This design was run with modified .lib files in place of the original ASAP7 PDK's. Gate delays, capacitances and power were changed (see the excerpt below), so these are not the results of the original ASAP7. The PDK's .lef, .gds and wire RC files are unchanged.

==> config.mk <==
export PLATFORM = asap7
export DESIGN_NAME = ecg_sample_player
export DESIGN_NICKNAME = d
export VERILOG_FILES = /design/src/rtl/ecg_sample_player.sv
export SDC_FILE = /design/constraint.sdc
export NUM_CORES = 1
export LEC_CHECK = 0
export ABC_CLOCK_PERIOD_IN_PS = 530
export BUFFER_PORTS_ARGS = -buffer_cell BUFx2_ASAP7_75t_R
export CORE_AREA = 0.5 0.5 11.1 11.3
export CORNER = TC
export DETAILED_ROUTE_END_ITERATION = 8
export DIE_AREA = 0 0 11.6 11.8
export PLACE_DENSITY = 0.82
export REMOVE_ABC_BUFFERS = 1
export SKIP_LAST_GASP = 1
export SLEW_MARGIN = 20
export SYNTH_ARGS = -nofsm -noshare
export SYNTH_HDL_FRONTEND = slang
export SYNTH_SLANG_ARGS = --single-unit
export TC_NLDM_LIB_FILES = /design/modified/asap7sc7p5t_AO_RVT_TT_nldm_211120.lib /design/modified/asap7sc7p5t_INVBUF_RVT_TT_nldm_220122.lib /design/modified/asap7sc7p5t_OA_RVT_TT_nldm_211120.lib /design/modified/asap7sc7p5t_SIMPLE_RVT_TT_nldm_211120.lib /design/modified/asap7sc7p5t_SEQ_RVT_TT_nldm_220123.lib
==> constraint.sdc <==
# times in ps, capacitances in fF
create_clock -name clk -period 530 [get_ports clk]
set_input_delay 106 -clock clk [delete_from_list [all_inputs] [get_ports clk]]
set_output_delay 106 -clock clk [all_outputs]
set_load 1 [all_outputs]
==> src/rtl/ecg_sample_player.sv <==
// Replays a stored ECG recording from memory as a paced valid/ready sample stream.
// Latency: pacing tick -> sample_valid_o in 2 cycles (read strobe issued in the tick cycle).
// Backpressure: a held sample absorbs late ticks and sets sticky overrun_o; no sample is skipped.
module ecg_sample_player #(
    parameter int DATA_WIDTH = 11,
    parameter int LENGTH     = 21600,
    parameter int ADDR_WIDTH = 15,
    parameter int TICK_DIV   = 277777
) (
    input  logic                  clk,
    input  logic                  rst_n,
    input  logic                  start_i,
    input  logic                  stop_i,
    input  logic                  loop_i,
    output logic                  mem_rd_o,
    output logic [ADDR_WIDTH-1:0] mem_addr_o,
    input  logic [DATA_WIDTH-1:0] mem_data_i,
    output logic [DATA_WIDTH-1:0] sample_o,
    output logic [ADDR_WIDTH-1:0] sample_idx_o,
    output logic                  sample_valid_o,
    input  logic                  sample_ready_i,
    output logic                  busy_o,
    output logic                  done_o,
    output logic                  overrun_o
);

    localparam int CW = (TICK_DIV > 1) ? $clog2(TICK_DIV) : 1;
    localparam logic [CW-1:0]         TICK_MAX = CW'(TICK_DIV - 1);
    localparam logic [ADDR_WIDTH-1:0] LAST     = ADDR_WIDTH'(LENGTH - 1);

    typedef enum logic [2:0] {
        IDLE    = 3'd0,
        WAIT    = 3'd1,
        READ    = 3'd2,
        PRESENT = 3'd3,
        DONE    = 3'd4
    } state_t;

    state_t                  state, state_nxt;
    logic [CW-1:0]           cnt;
    logic [ADDR_WIDTH-1:0]   idx, idx_nxt, idx_inc, rd_addr, addr_q;
    logic                    busy, tick, go, rd, ovr_nxt;

    assign busy    = (state == WAIT) || (state == READ) || (state == PRESENT);
    assign tick    = busy && (cnt == TICK_MAX);
    assign idx_inc = (idx == LAST) ? '0 : idx + 1'b1;

    always_comb begin
        state_nxt = state;
        idx_nxt   = idx;
        ovr_nxt   = overrun_o;
        go        = 1'b0;
        rd        = 1'b0;
        rd_addr   = idx;
        if (stop_i) begin
            state_nxt = IDLE;
            idx_nxt   = '0;
        end else begin
            case (state)
                IDLE, DONE: begin
                    if (start_i) begin
                        state_nxt = WAIT;
                        idx_nxt   = '0;
                        ovr_nxt   = 1'b0;
                        go        = 1'b1;
                    end
                end
                WAIT: begin
                    if (tick) begin
                        state_nxt = READ;
                        rd        = 1'b1;
                    end
                end
                READ: state_nxt = PRESENT;
                PRESENT: begin
                    if (sample_ready_i) begin
                        if ((idx == LAST) && !loop_i) begin
                            state_nxt = DONE;
                        end else begin
                            // a tick landing on the handshake fetches the next sample at once
                            idx_nxt = idx_inc;
                            rd_addr = idx_inc;
                            if (tick) begin
                                state_nxt = READ;
                                rd        = 1'b1;
                            end else begin
                                state_nxt = WAIT;
                            end
                        end
                    end else if (tick) begin
                        ovr_nxt = 1'b1;
                    end
                end
                default: state_nxt = IDLE;
            endcase
        end
    end

    always_ff @(posedge clk or negedge rst_n) begin
        if (!rst_n) begin
            state        <= IDLE;
            cnt          <= '0;
            idx          <= '0;
            addr_q       <= '0;
            overrun_o    <= 1'b0;
            sample_o     <= '0;
            sample_idx_o <= '0;
        end else begin
            state     <= state_nxt;
            idx       <= idx_nxt;
            overrun_o <= ovr_nxt;
            if (go || !busy) begin
                cnt <= '0;
            end else begin
                cnt <= tick ? '0 : cnt + 1'b1;
            end
            if (rd) begin
                addr_q <= rd_addr;
            end
            if ((state == READ) && !stop_i) begin
                sample_o     <= mem_data_i;
                sample_idx_o <= idx;
            end
        end
    end

    assign mem_rd_o       = rd;
    assign mem_addr_o     = rd ? rd_addr : addr_q;
    assign sample_valid_o = (state == PRESENT);
    assign busy_o         = busy;
    assign done_o         = (state == DONE);

endmodule

==> asap7_excerpts/config.mk <==
# From asap7/config.mk (excerpt)
# The design's config.mk overrides what is set with ?=.
export DONT_USE_CELLS          = *x1p*_ASAP7* *xp*_ASAP7*
export DONT_USE_CELLS          += SDF* ICG*
export IO_PLACER_H             ?= M4
export IO_PLACER_V             ?= M5
export MIN_ROUTING_LAYER       ?= M2
export MIN_CLK_ROUTING_LAYER   ?= M4
export MAX_ROUTING_LAYER       ?= M7
==> asap7_excerpts/tech.lef <==
# From asap7/lef/asap7_tech_1x_201209.lef (excerpt)
LAYER M2
  TYPE ROUTING ;
  DIRECTION HORIZONTAL ;
  WIDTH 0.018 ;
  PITCH 0.045 0.036 ;
END M2
LAYER M3
  TYPE ROUTING ;
  DIRECTION VERTICAL ;
  PITCH 0.036 ;
  WIDTH 0.018 ;
END M3
LAYER M4
  TYPE ROUTING ;
  DIRECTION HORIZONTAL ;
  PITCH 0.048 ;
  WIDTH 0.024 ;
END M4
LAYER M5
  TYPE ROUTING ;
  DIRECTION VERTICAL ;
  PITCH 0.048 ;
  WIDTH 0.024 ;
END M5
LAYER M6
  TYPE ROUTING ;
  DIRECTION HORIZONTAL ;
  PITCH 0.064 ;
  WIDTH 0.032 ;
END M6
LAYER M7
  TYPE ROUTING ;
  DIRECTION VERTICAL ;
  PITCH 0.064 ;
  WIDTH 0.032 ;
  TYPE ROUTING ;
  DIRECTION VERTICAL ;
END M7
# From asap7/lef/asap7sc7p5t_28_R_1x_220121a.lef (excerpt)
SITE asap7sc7p5t
  CLASS CORE ;
  SIZE 0.054 BY 0.270 ;
END asap7sc7p5t
==> asap7_excerpts/setRC.tcl <==
# From asap7/setRC.tcl (excerpt)
# kohm/um and fF/um, for estimates until the routed wires are extracted.
set_layer_rc -layer M2 -resistance 4.62311E-02 -capacitance 1.84542E-01
set_layer_rc -layer M3 -resistance 3.63251E-02 -capacitance 1.53955E-01
set_layer_rc -layer M4 -resistance 2.03083E-02 -capacitance 1.89434E-01
set_layer_rc -layer M5 -resistance 1.93005E-02 -capacitance 1.71593E-01
set_layer_rc -layer M6 -resistance 1.18619E-02 -capacitance 1.76146E-01
set_layer_rc -layer M7 -resistance 1.25311E-02 -capacitance 1.47030E-01
set_wire_rc -signal -resistance 3.23151E-02 -capacitance 1.73323E-01
set_wire_rc -clock -resistance 5.13971E-02 -capacitance 1.44549E-01
==> asap7_excerpts/modified/cells.lib <==
/* modified .lib (not the original values) */
/* Excerpt of the modified library that the flow read. Cells: for some kinds of gate, the type with
   the most total area after synthesis. It also covers part of the worst setup path after layout.
   Some of that path's arcs have their delay table, with only the index points near the path's slews
   and loads. Where several tables fit an arc's edges, the slowest sets its delay; tables that set
   no delay on this path are left out. Further tables are examples, with their first few index
   points only. Units and nominal conditions, the same in each file, are given once. Everything else
   is left out. */
/* /design/modified/asap7sc7p5t_AO_RVT_TT_nldm_211120.lib (modified) */
library (asap7sc7p5t_AO_RVT_TT_nldm_211120) {
  delay_model : table_lookup;
  capacitive_load_unit (1,ff);
  leakage_power_unit : "1pW";
  time_unit : "1ps";
  voltage_unit : "1V";
  input_threshold_pct_fall : 50;
  input_threshold_pct_rise : 50;
  nom_voltage : 0.7;
  output_threshold_pct_fall : 50;
  output_threshold_pct_rise : 50;
  slew_lower_threshold_pct_fall : 10;
  slew_lower_threshold_pct_rise : 10;
  slew_upper_threshold_pct_fall : 90;
  slew_upper_threshold_pct_rise : 90;
  lu_table_template (delay_template_7x7_x1) {
    variable_1 : input_net_transition;
    variable_2 : total_output_net_capacitance;
  }
  cell (AO21x1_ASAP7_75t_R) {
    area : 0.08748;
    leakage_power () {
      value : 81.2931;
    }
    pin (Y) {
      direction : output;
      function : "(A1 * A2) + (B)";
    }
    pin (A1) {
      direction : input;
      capacitance : 0.745074;
    }
    pin (A2) {
      direction : input;
      capacitance : 0.763827;
    }
    pin (B) {
      direction : input;
      capacitance : 0.764788;
    }
  }
  cell (AOI211x1_ASAP7_75t_R) {
    area : 0.17496;
    pin (Y) {
      direction : output;
      function : "(!A1 * !B * !C) + (!A2 * !B * !C)";
      timing () {
        related_pin : "B";
        timing_sense : negative_unate;
        timing_type : combinational;
        when : "(!A1 * A2 * !C)";
        cell_rise (delay_template_7x7_x1) {
          index_1 ("10, 20, 40");
          index_2 ("1.44, 2.88, 5.76");
          values ( \
            "18.6588, 27.1654, 44.0376", \
            "21.2195, 29.7257, 46.579", \
            "25.6212, 34.8361, 51.7846" \
          );
        }
      }
    }
    pin (A1) {
      direction : input;
      capacitance : 1.10061;
    }
    pin (A2) {
      direction : input;
      capacitance : 1.21278;
    }
    pin (B) {
      direction : input;
      capacitance : 1.1801;
    }
    pin (C) {
      direction : input;
      capacitance : 1.29201;
    }
  }
}
/* /design/modified/asap7sc7p5t_INVBUF_RVT_TT_nldm_220122.lib (modified) */
library (asap7sc7p5t_INVBUF_RVT_TT_nldm_211120) {
  lu_table_template (delay_template_7x7_x1) {
    variable_1 : input_net_transition;
    variable_2 : total_output_net_capacitance;
  }
  cell (BUFx2_ASAP7_75t_R) {
    area : 0.0729;
    leakage_power () {
      value : 83.2199;
    }
    pin (Y) {
      direction : output;
      function : "A";
      timing () {
        related_pin : "A";
        timing_sense : positive_unate;
        timing_type : combinational;
        cell_rise (delay_template_7x7_x1) {
          index_1 ("10, 20");
          index_2 ("1.44, 2.88");
          values ( \
            "15.5293, 18.2231", \
            "18.2103, 20.9223" \
          );
        }
      }
    }
    pin (A) {
      direction : input;
      capacitance : 0.571679;
    }
  }
  cell (INVx1_ASAP7_75t_R) {
    area : 0.04374;
    leakage_power () {
      value : 49.624;
    }
    pin (Y) {
      direction : output;
      function : "!A";
      timing () {
        related_pin : "A";
        timing_sense : negative_unate;
        timing_type : combinational;
        cell_rise (delay_template_7x7_x1) {
          index_1 ("5, 10");
          index_2 ("0.72, 1.44");
          values ( \
            "6.00922, 8.56189", \
            "7.56844, 10.1058" \
          );
        }
      }
    }
    pin (A) {
      direction : input;
      capacitance : 0.638526;
    }
  }
}
/* /design/modified/asap7sc7p5t_OA_RVT_TT_nldm_211120.lib (modified) */
library (asap7sc7p5t_OA_RVT_TT_nldm_211120) {
  lu_table_template (delay_template_7x7_x1) {
    variable_1 : input_net_transition;
    variable_2 : total_output_net_capacitance;
  }
  power_lut_template (power_template_7x7_x1) {
    variable_1 : input_transition_time;
    variable_2 : total_output_net_capacitance;
  }
  cell (OA21x2_ASAP7_75t_R) {
    area : 0.10206;
    leakage_power () {
      value : 119.141;
    }
    pin (Y) {
      direction : output;
      function : "(A1 * B) + (A2 * B)";
      timing () {
        related_pin : "A1";
        timing_sense : positive_unate;
        timing_type : combinational;
        cell_rise (delay_template_7x7_x1) {
          index_1 ("5, 10, 20");
          index_2 ("1.44, 2.88, 5.76");
          values ( \
            "17.459, 20.5115, 25.8098", \
            "18.7178, 21.7683, 27.06", \
            "21.4578, 24.462, 29.763" \
          );
        }
      }
      internal_power () {
        related_pin : "B";
        when : "(!A1 * A2)";
        rise_power (power_template_7x7_x1) {
          index_1 ("5, 10");
          index_2 ("1.44, 2.88, 5.76");
          values ( \
            "0.271179, 0.284283, 0.297579", \
            "0.265397, 0.278107, 0.291742" \
          );
        }
      }
    }
    pin (A1) {
      direction : input;
      capacitance : 0.709996;
    }
    pin (A2) {
      direction : input;
      capacitance : 0.74866;
    }
    pin (B) {
      direction : input;
      capacitance : 0.732997;
    }
  }
}
/* /design/modified/asap7sc7p5t_SIMPLE_RVT_TT_nldm_211120.lib (modified) */
library (asap7sc7p5t_SIMPLE_RVT_TT_nldm_211120) {
  lu_table_template (delay_template_7x7_x1) {
    variable_1 : input_net_transition;
    variable_2 : total_output_net_capacitance;
  }
  power_lut_template (power_template_7x7_x1) {
    variable_1 : input_transition_time;
    variable_2 : total_output_net_capacitance;
  }
  cell (AND3x1_ASAP7_75t_R) {
    area : 0.08748;
    leakage_power () {
      value : 62.4712;
    }
    pin (Y) {
      direction : output;
      function : "(A * B * C)";
      timing () {
        related_pin : "A";
        timing_sense : positive_unate;
        timing_type : combinational;
        cell_rise (delay_template_7x7_x1) {
          index_1 ("10, 20");
          index_2 ("0.72, 1.44, 2.88");
          values ( \
            "24.8229, 28.9207, 35.7626", \
            "27.8897, 31.8696, 38.7789" \
          );
        }
      }
    }
    pin (A) {
      direction : input;
      capacitance : 0.642833;
    }
    pin (B) {
      direction : input;
      capacitance : 0.602786;
    }
    pin (C) {
      direction : input;
      capacitance : 0.601996;
    }
  }
  cell (NAND2x1_ASAP7_75t_R) {
    area : 0.08748;
    leakage_power () {
      value : 90.3231;
    }
    pin (Y) {
      direction : output;
      function : "(!A) + (!B)";
      timing () {
        related_pin : "A";
        timing_sense : negative_unate;
        timing_type : combinational;
        cell_rise (delay_template_7x7_x1) {
          index_1 ("5, 10, 20");
          index_2 ("0.72, 1.44");
          values ( \
            "6.95266, 8.93867", \
            "8.10197, 10.1532", \
            "10.553, 12.5655" \
          );
        }
      }
      internal_power () {
        related_pin : "B";
        rise_power (power_template_7x7_x1) {
          index_1 ("5, 10, 20");
          index_2 ("0.72, 1.44");
          values ( \
            "0.20359, 0.211688", \
            "0.19558, 0.201926", \
            "0.187657, 0.192485" \
          );
        }
      }
    }
    pin (A) {
      direction : input;
      capacitance : 1.11891;
    }
    pin (B) {
      direction : input;
      capacitance : 1.11907;
    }
  }
  cell (NOR2x1_ASAP7_75t_R) {
    area : 0.08748;
    leakage_power () {
      value : 48.4171;
    }
    pin (Y) {
      direction : output;
      function : "(!A * !B)";
      timing () {
        related_pin : "A";
        timing_sense : negative_unate;
        timing_type : combinational;
        cell_rise (delay_template_7x7_x1) {
          index_1 ("5, 10");
          index_2 ("0.72, 1.44, 2.88");
          values ( \
            "10.5406, 13.727, 20.0043", \
            "12.2483, 15.4599, 21.7698" \
          );
        }
      }
    }
    pin (A) {
      direction : input;
      capacitance : 1.11151;
    }
    pin (B) {
      direction : input;
      capacitance : 1.12907;
    }
  }
  cell (OR3x1_ASAP7_75t_R) {
    area : 0.08748;
    leakage_power () {
      value : 81.0049;
    }
    pin (Y) {
      direction : output;
      function : "(A) + (B) + (C)";
    }
    pin (A) {
      direction : input;
      capacitance : 0.514613;
    }
    pin (B) {
      direction : input;
      capacitance : 0.481164;
    }
    pin (C) {
      direction : input;
      capacitance : 0.481413;
    }
  }
  cell (OR4x1_ASAP7_75t_R) {
    area : 0.10206;
    pin (Y) {
      direction : output;
      function : "(A) + (B) + (C) + (D)";
      timing () {
        related_pin : "C";
        timing_sense : positive_unate;
        timing_type : combinational;
        cell_fall (delay_template_7x7_x1) {
          index_1 ("10, 20");
          index_2 ("1.44, 2.88, 5.76");
          values ( \
            "44.3802, 51.5156, 63.433", \
            "46.58, 53.696, 65.6248" \
          );
        }
      }
    }
    pin (A) {
      direction : input;
      capacitance : 0.518672;
    }
    pin (B) {
      direction : input;
      capacitance : 0.480114;
    }
    pin (C) {
      direction : input;
      capacitance : 0.476566;
    }
    pin (D) {
      direction : input;
      capacitance : 0.493492;
    }
  }
  cell (TIEHIx1_ASAP7_75t_R) {
    area : 0.04374;
    leakage_power () {
      value : 0.850528;
    }
    pin (H) {
      direction : output;
      function : "1";
    }
  }
  cell (XOR2x2_ASAP7_75t_R) {
    area : 0.16038;
    leakage_power () {
      value : 150.756;
    }
    pin (Y) {
      direction : output;
      function : "(A * !B) + (!A * B)";
      timing () {
        related_pin : "A";
        timing_sense : positive_unate;
        timing_type : combinational;
        when : "!B";
        cell_rise (delay_template_7x7_x1) {
          index_1 ("5, 10");
          index_2 ("1.44, 2.88, 5.76");
          values ( \
            "25.533, 29.8633, 37.2847", \
            "26.8701, 31.1975, 38.6188" \
          );
        }
      }
    }
    pin (A) {
      direction : input;
      capacitance : 1.04975;
    }
    pin (B) {
      direction : input;
      capacitance : 1.10812;
    }
  }
}
/* /design/modified/asap7sc7p5t_SEQ_RVT_TT_nldm_220123.lib (modified) */
library (asap7sc7p5t_SEQ_RVT_TT_nldm_220123) {
  lu_table_template (delay_template_7x7) {
    variable_1 : input_net_transition;
    variable_2 : total_output_net_capacitance;
  }
  power_lut_template (passive_power_template_7x1) {
    variable_1 : input_transition_time;
  }
  cell (DFFASRHQNx1_ASAP7_75t_R) {
    area : 0.37908;
    leakage_power () {
      value : 144.278;
    }
    pin (QN) {
      direction : output;
      function : "IQN";
      timing () {
        related_pin : "CLK";
        timing_sense : non_unate;
        timing_type : rising_edge;
        cell_fall (delay_template_7x7) {
          index_1 ("20, 40");
          index_2 ("1.44, 2.88");
          values ( \
            "77.7568, 88.9366", \
            "84.7247, 95.9079" \
          );
        }
      }
    }
    pin (CLK) {
      direction : input;
      capacitance : 0.407351;
      internal_power () {
        when : "(!D * !RESETN * !SETN * !QN)";
        rise_power (passive_power_template_7x1) {
          index_1 ("5, 10");
          values ( \
            "0.253663, 0.250903" \
          );
        }
      }
    }
    pin (D) {
      direction : input;
      capacitance : 0.494278;
    }
    pin (RESETN) {
      direction : input;
      capacitance : 0.651015;
    }
    pin (SETN) {
      direction : input;
      capacitance : 0.949916;
    }
    ff (IQN,IQNN) {
      clear : "!SETN";
      clocked_on : "CLK";
      next_state : "!D";
      preset : "!RESETN";
    }
  }
}
# results with the modified .lib
# Cells and area after synthesis, for the excerpt's cell types
# lib_cell count total_area_um2
set synth_cells_by_type {}
lappend synth_cells_by_type {DFFASRHQNx1 79 29.947}
lappend synth_cells_by_type {NAND2x1 44 3.849}
lappend synth_cells_by_type {OA21x2 33 3.368}
lappend synth_cells_by_type {AO21x1 36 3.149}
lappend synth_cells_by_type {INVx1 59 2.581}
lappend synth_cells_by_type {AND3x1 26 2.274}
lappend synth_cells_by_type {OR3x1 26 2.274}
lappend synth_cells_by_type {BUFx2 31 2.260}
lappend synth_cells_by_type {OR4x1 14 1.429}
lappend synth_cells_by_type {NOR2x1 7 0.612}
lappend synth_cells_by_type {XOR2x2 3 0.481}
lappend synth_cells_by_type {AOI211x1 1 0.175}
lappend synth_cells_by_type {TIEHIx1 1 0.044}
lappend synth_cells_by_type {{other types (20)} 106 12.028}
lappend synth_cells_by_type {{all cells} 466 64.473}

# Worst setup path after layout, arc by arc
# Extracted parasitics: loads include the wires, and delays are computed at the effective capacitance, not at the whole load.
dict set report layout_launch {
  path_kind {register -> output}
  launch_clk_at_ps 56.0
}
# lib_cell pins edges wire_delay_in_ps input_slew_ps output_load_fF cell_delay_ps t_out_ps
set layout_arcs {}
lappend layout_arcs {DFFASRHQNx1 CLK->QN rise->fall 0.0 31.7 2.25 88.0 144.1}
lappend layout_arcs {OR5x1 D->Y fall->fall 0.2 42.2 1.33 59.9 204.2}
lappend layout_arcs {OR5x1 A->Y fall->fall 0.1 22.6 1.02 45.6 249.9}
lappend layout_arcs {OR4x1 C->Y fall->fall 0.1 19.7 2.31 50.7 300.6}
lappend layout_arcs {AOI211x1 B->Y fall->rise 0.3 27.8 1.48 23.1 324.1}
lappend layout_arcs {BUFx5 A->Y rise->rise 0.1 31.6 5.39 25.9 350.0}
lappend layout_arcs {AND3x1 A->Y rise->rise 0.7 13.8 0.90 27.0 377.7}
lappend layout_arcs {AO21x1 B->Y rise->rise 0.1 15.7 1.57 21.0 398.7}
lappend layout_arcs {BUFx2 A->Y rise->rise 0.2 18.9 1.09 17.2 416.2}
dict set report layout_path_end {
  arrival_time_ps 416.3
  required_ps 424.0
  path_slack_ps 7.7
}

# results with the modified .lib
==> flow_metrics.tcl <==
set metrics [dict create \
    outcome "finished, final reports clean" \
    numCtsBuffers 9 \
    worst_pin_slew_ps 154 \
    critical_path.top_delay_family "simple AND/OR/NAND/NOR gates" \
    slew_headroom_pct 51.8 \
    placed_cells 676 \
    grt_pass1_wl_um 2040 \
    tns_ps 0 \
    syn_inst 466 \
    drive_gt1_share_pct 32.0 \
    synth_cell_types 33 \
    ir_drop_mv 4.23 \
    reg2reg_from "cnt[0]$_DFF_PN0_" \
    r2r_end "cnt[18]$_DFF_PN0_" \
    grt_max_degree 80 \
    finalHoldViolations 0 \
    cts_root_buffer "BUFx2" \
    p_per_area_nw_per_um2 7070 \
    routed-wl-m4_um 155 \
    grt_usage_pct 11.6 \
    period_share_pct 98.5 \
    m3_length_um 622 \
    async_flop_share_pct 100 \
    globalplace.congestion 0.579 \
    syn2layout_area_growth_pct 21.1 \
    critical_path.cell_chain "OR5x1, OR5x1, OR4x1, AOI211x1, BUFx5, AND3x1, AO21x1, BUFx2" \
    cp_num_buf_inv 2 \
    crit_arrival_ps 416 \
    syn_area_um2 64.5 \
    dr.pass1.iters 4 \
    routedWlPerCell_um 1.78 \
    hpwl_um 895 \
    die_h_um 11.8 \
    timing.setup.critical_path_class "reg2out" \
    wl_um 1270 \
    fin_util_pct 70.4 \
    ant_nets 0 \
    worstSetupEndpointType "output pin" \
    clock_skew_ps 6.88 \
    ys_ff_latch 79 \
    synth_commonest_cells "DFFASRHQNx1, INVx1, NAND2x1, AO21x1, OA21x2" \
    setup_viol 0 \
    initial_core_util_pct 58.1 \
    die_w_um 11.6 \
    period_needed_ps 522 \
    ys_seq_area_share_pct 46.4 \
    cts_tree "built" \
    vias 4958 \
    slowest_stage "DFFASRHQNx1" \
    syn_avg_cell_area_um2 0.138 \
    yosysMostFrequentCell "DFFASRHQNx1" \
    clkSlewWorstSetupHoldPaths_ps 32 \
    drcViolationCount 0 \
    rsz0062_at_grt "yes" \
    power_leakage_uw 0.0401 \
    ys_warn_count 1 \
    rows 39 \
    nets 646 \
    synth_top_area_cell "DFFASRHQNx1" \
    required_ps 424 \
    portBuffers 62 \
    rrSetupSlack_ps 87 \
    crit_path_max_fanout 5 \
    worstHoldPathType "in2async" \
    crit_top_cell "OR5x1" \
    start_kind "flip-flop" \
    timing.fmax_ghz 1.91 \
    final_cells 712 \
    grt.overflow.total 0 \
    max_stage_delay_ps 88 \
    synth_ff_type "DFFASRHQNx1" \
    maxCapViolCount 0 \
    p_total_uw 552 \
    antenna_cells 0 \
    initialDrtViolationCount 127 \
    grt_pass1_vias 4320 \
    coreArea_um2 111 \
    die_area_um2 137 \
    insertion_delay_ps 56 \
    synth_top_area_share_pct 46.4 \
    hold_buffers 0 \
    clockBufferDepth 2 \
    cts.sinks 79 \
    m2_length_um 451 \
    htreeDepth 3 \
    io_pins 63 \
    via_per_inst 6.96 \
    rr_worst_depth 7 \
    synth_area_leaders "DFFASRHQNx1, NAND2x1, OA21x2" \
    slew_viol_final 0 \
]
through the flow:
stage / area, um^2 / setup WS, ps / hold WS [ps]
2_1_floorplan: 65.6 / 15.1 / 65.2
3_3_place_gp: 74.4 / 65.1 / 64.4
3_5_place_dp: 74.4 / 62.5 / 64.9
4_1_cts: 76.4 / -3.32 / 63.6
5_1_grt: 78.1 / -7.20 / 30.5
6_report: 78.1 / 7.73 / 36.4
flip-flops by register name, indices dropped and copies added (netlist names):
register and cells:
state 3, sample_idx_o 15, sample_o 11, idx 15
overrun_o 1, addr_q 15, cnt 19
layout make-up:
type	instances	area, um^2
flip-flops and latches	79	29.9
fillers	571	32.8
clock inverters	5	0.350
well taps	78	2.27
inverters	60	2.67
clock buffers	11	1.01
repair buffers	105	8.76
multi-input cells	295	29.6
tie cells	79	3.46
worst max path at each step:
stage	start	to	slack, ps	cells after the start
5_1_grt	cnt[12]$_DFF_PN0_	mem_addr_o[8]	-7	8
4_1_cts	cnt[13]$_DFF_PN0_	mem_addr_o[8]	-3	8
2_1_floorplan	cnt[12]$_DFF_PN0_	mem_addr_o[8]	15	6
3_3_place_gp	idx[4]$_DFFE_PN0P_	mem_addr_o[10]	65	7
6_report	cnt[12]$_DFF_PN0_	mem_addr_o[8]	8	8
3_5_place_dp	sample_ready_i	mem_addr_o[12]	63	9
layer usage:
layer	share of wire (%)	vias to the layer above	GRT usage, %
M5	2.8	0	4.07
M1	-	1843	-
M7	0	-	0
M6	0	0	0
M4	12	44	2.71
M2	36	2692	28.3
M3	49	379	22.5
power by group:
part           switching (uW)  internal (uW)  leakage, uW  total, uW
clock                    56.7           51.3      0.00101        108
sequential               14.3            179      0.00637        193
combinational             116            135       0.0327        251
total                     187            365       0.0401        552
what timing repair did:
action                     in CTS  in global routing
resized for setup               0                  4
pin swaps                       0                  5
setup endpoints to repair       5                  9
setup buffers                   7                 10
cloned                          0                  1
cell usage in the layout, fill, tap and decap left out, drive strengths merged, types with 13 or more instances in the layout:
cell type    n
OAI21       18
AND2        22
OR3         26
BUF        116
OA21        33
AO21        36
INV         65
NAND2       44
OR4         14
AND3        26
OR5         13
DFFASRHQN   79
TIEHI       79
cell families after synthesis:
family / count (synthesis) / share of synthesized area [%]
flops: 79 / 46.4
xor+xnor: 5 / 1.24
other cells: 1 / 0.0678
buf+inv: 91 / 7.62
compound gates: 116 / 19.4
simple gates: 174 / 25.2
Note: power is estimated with default switching activity, not from simulation.
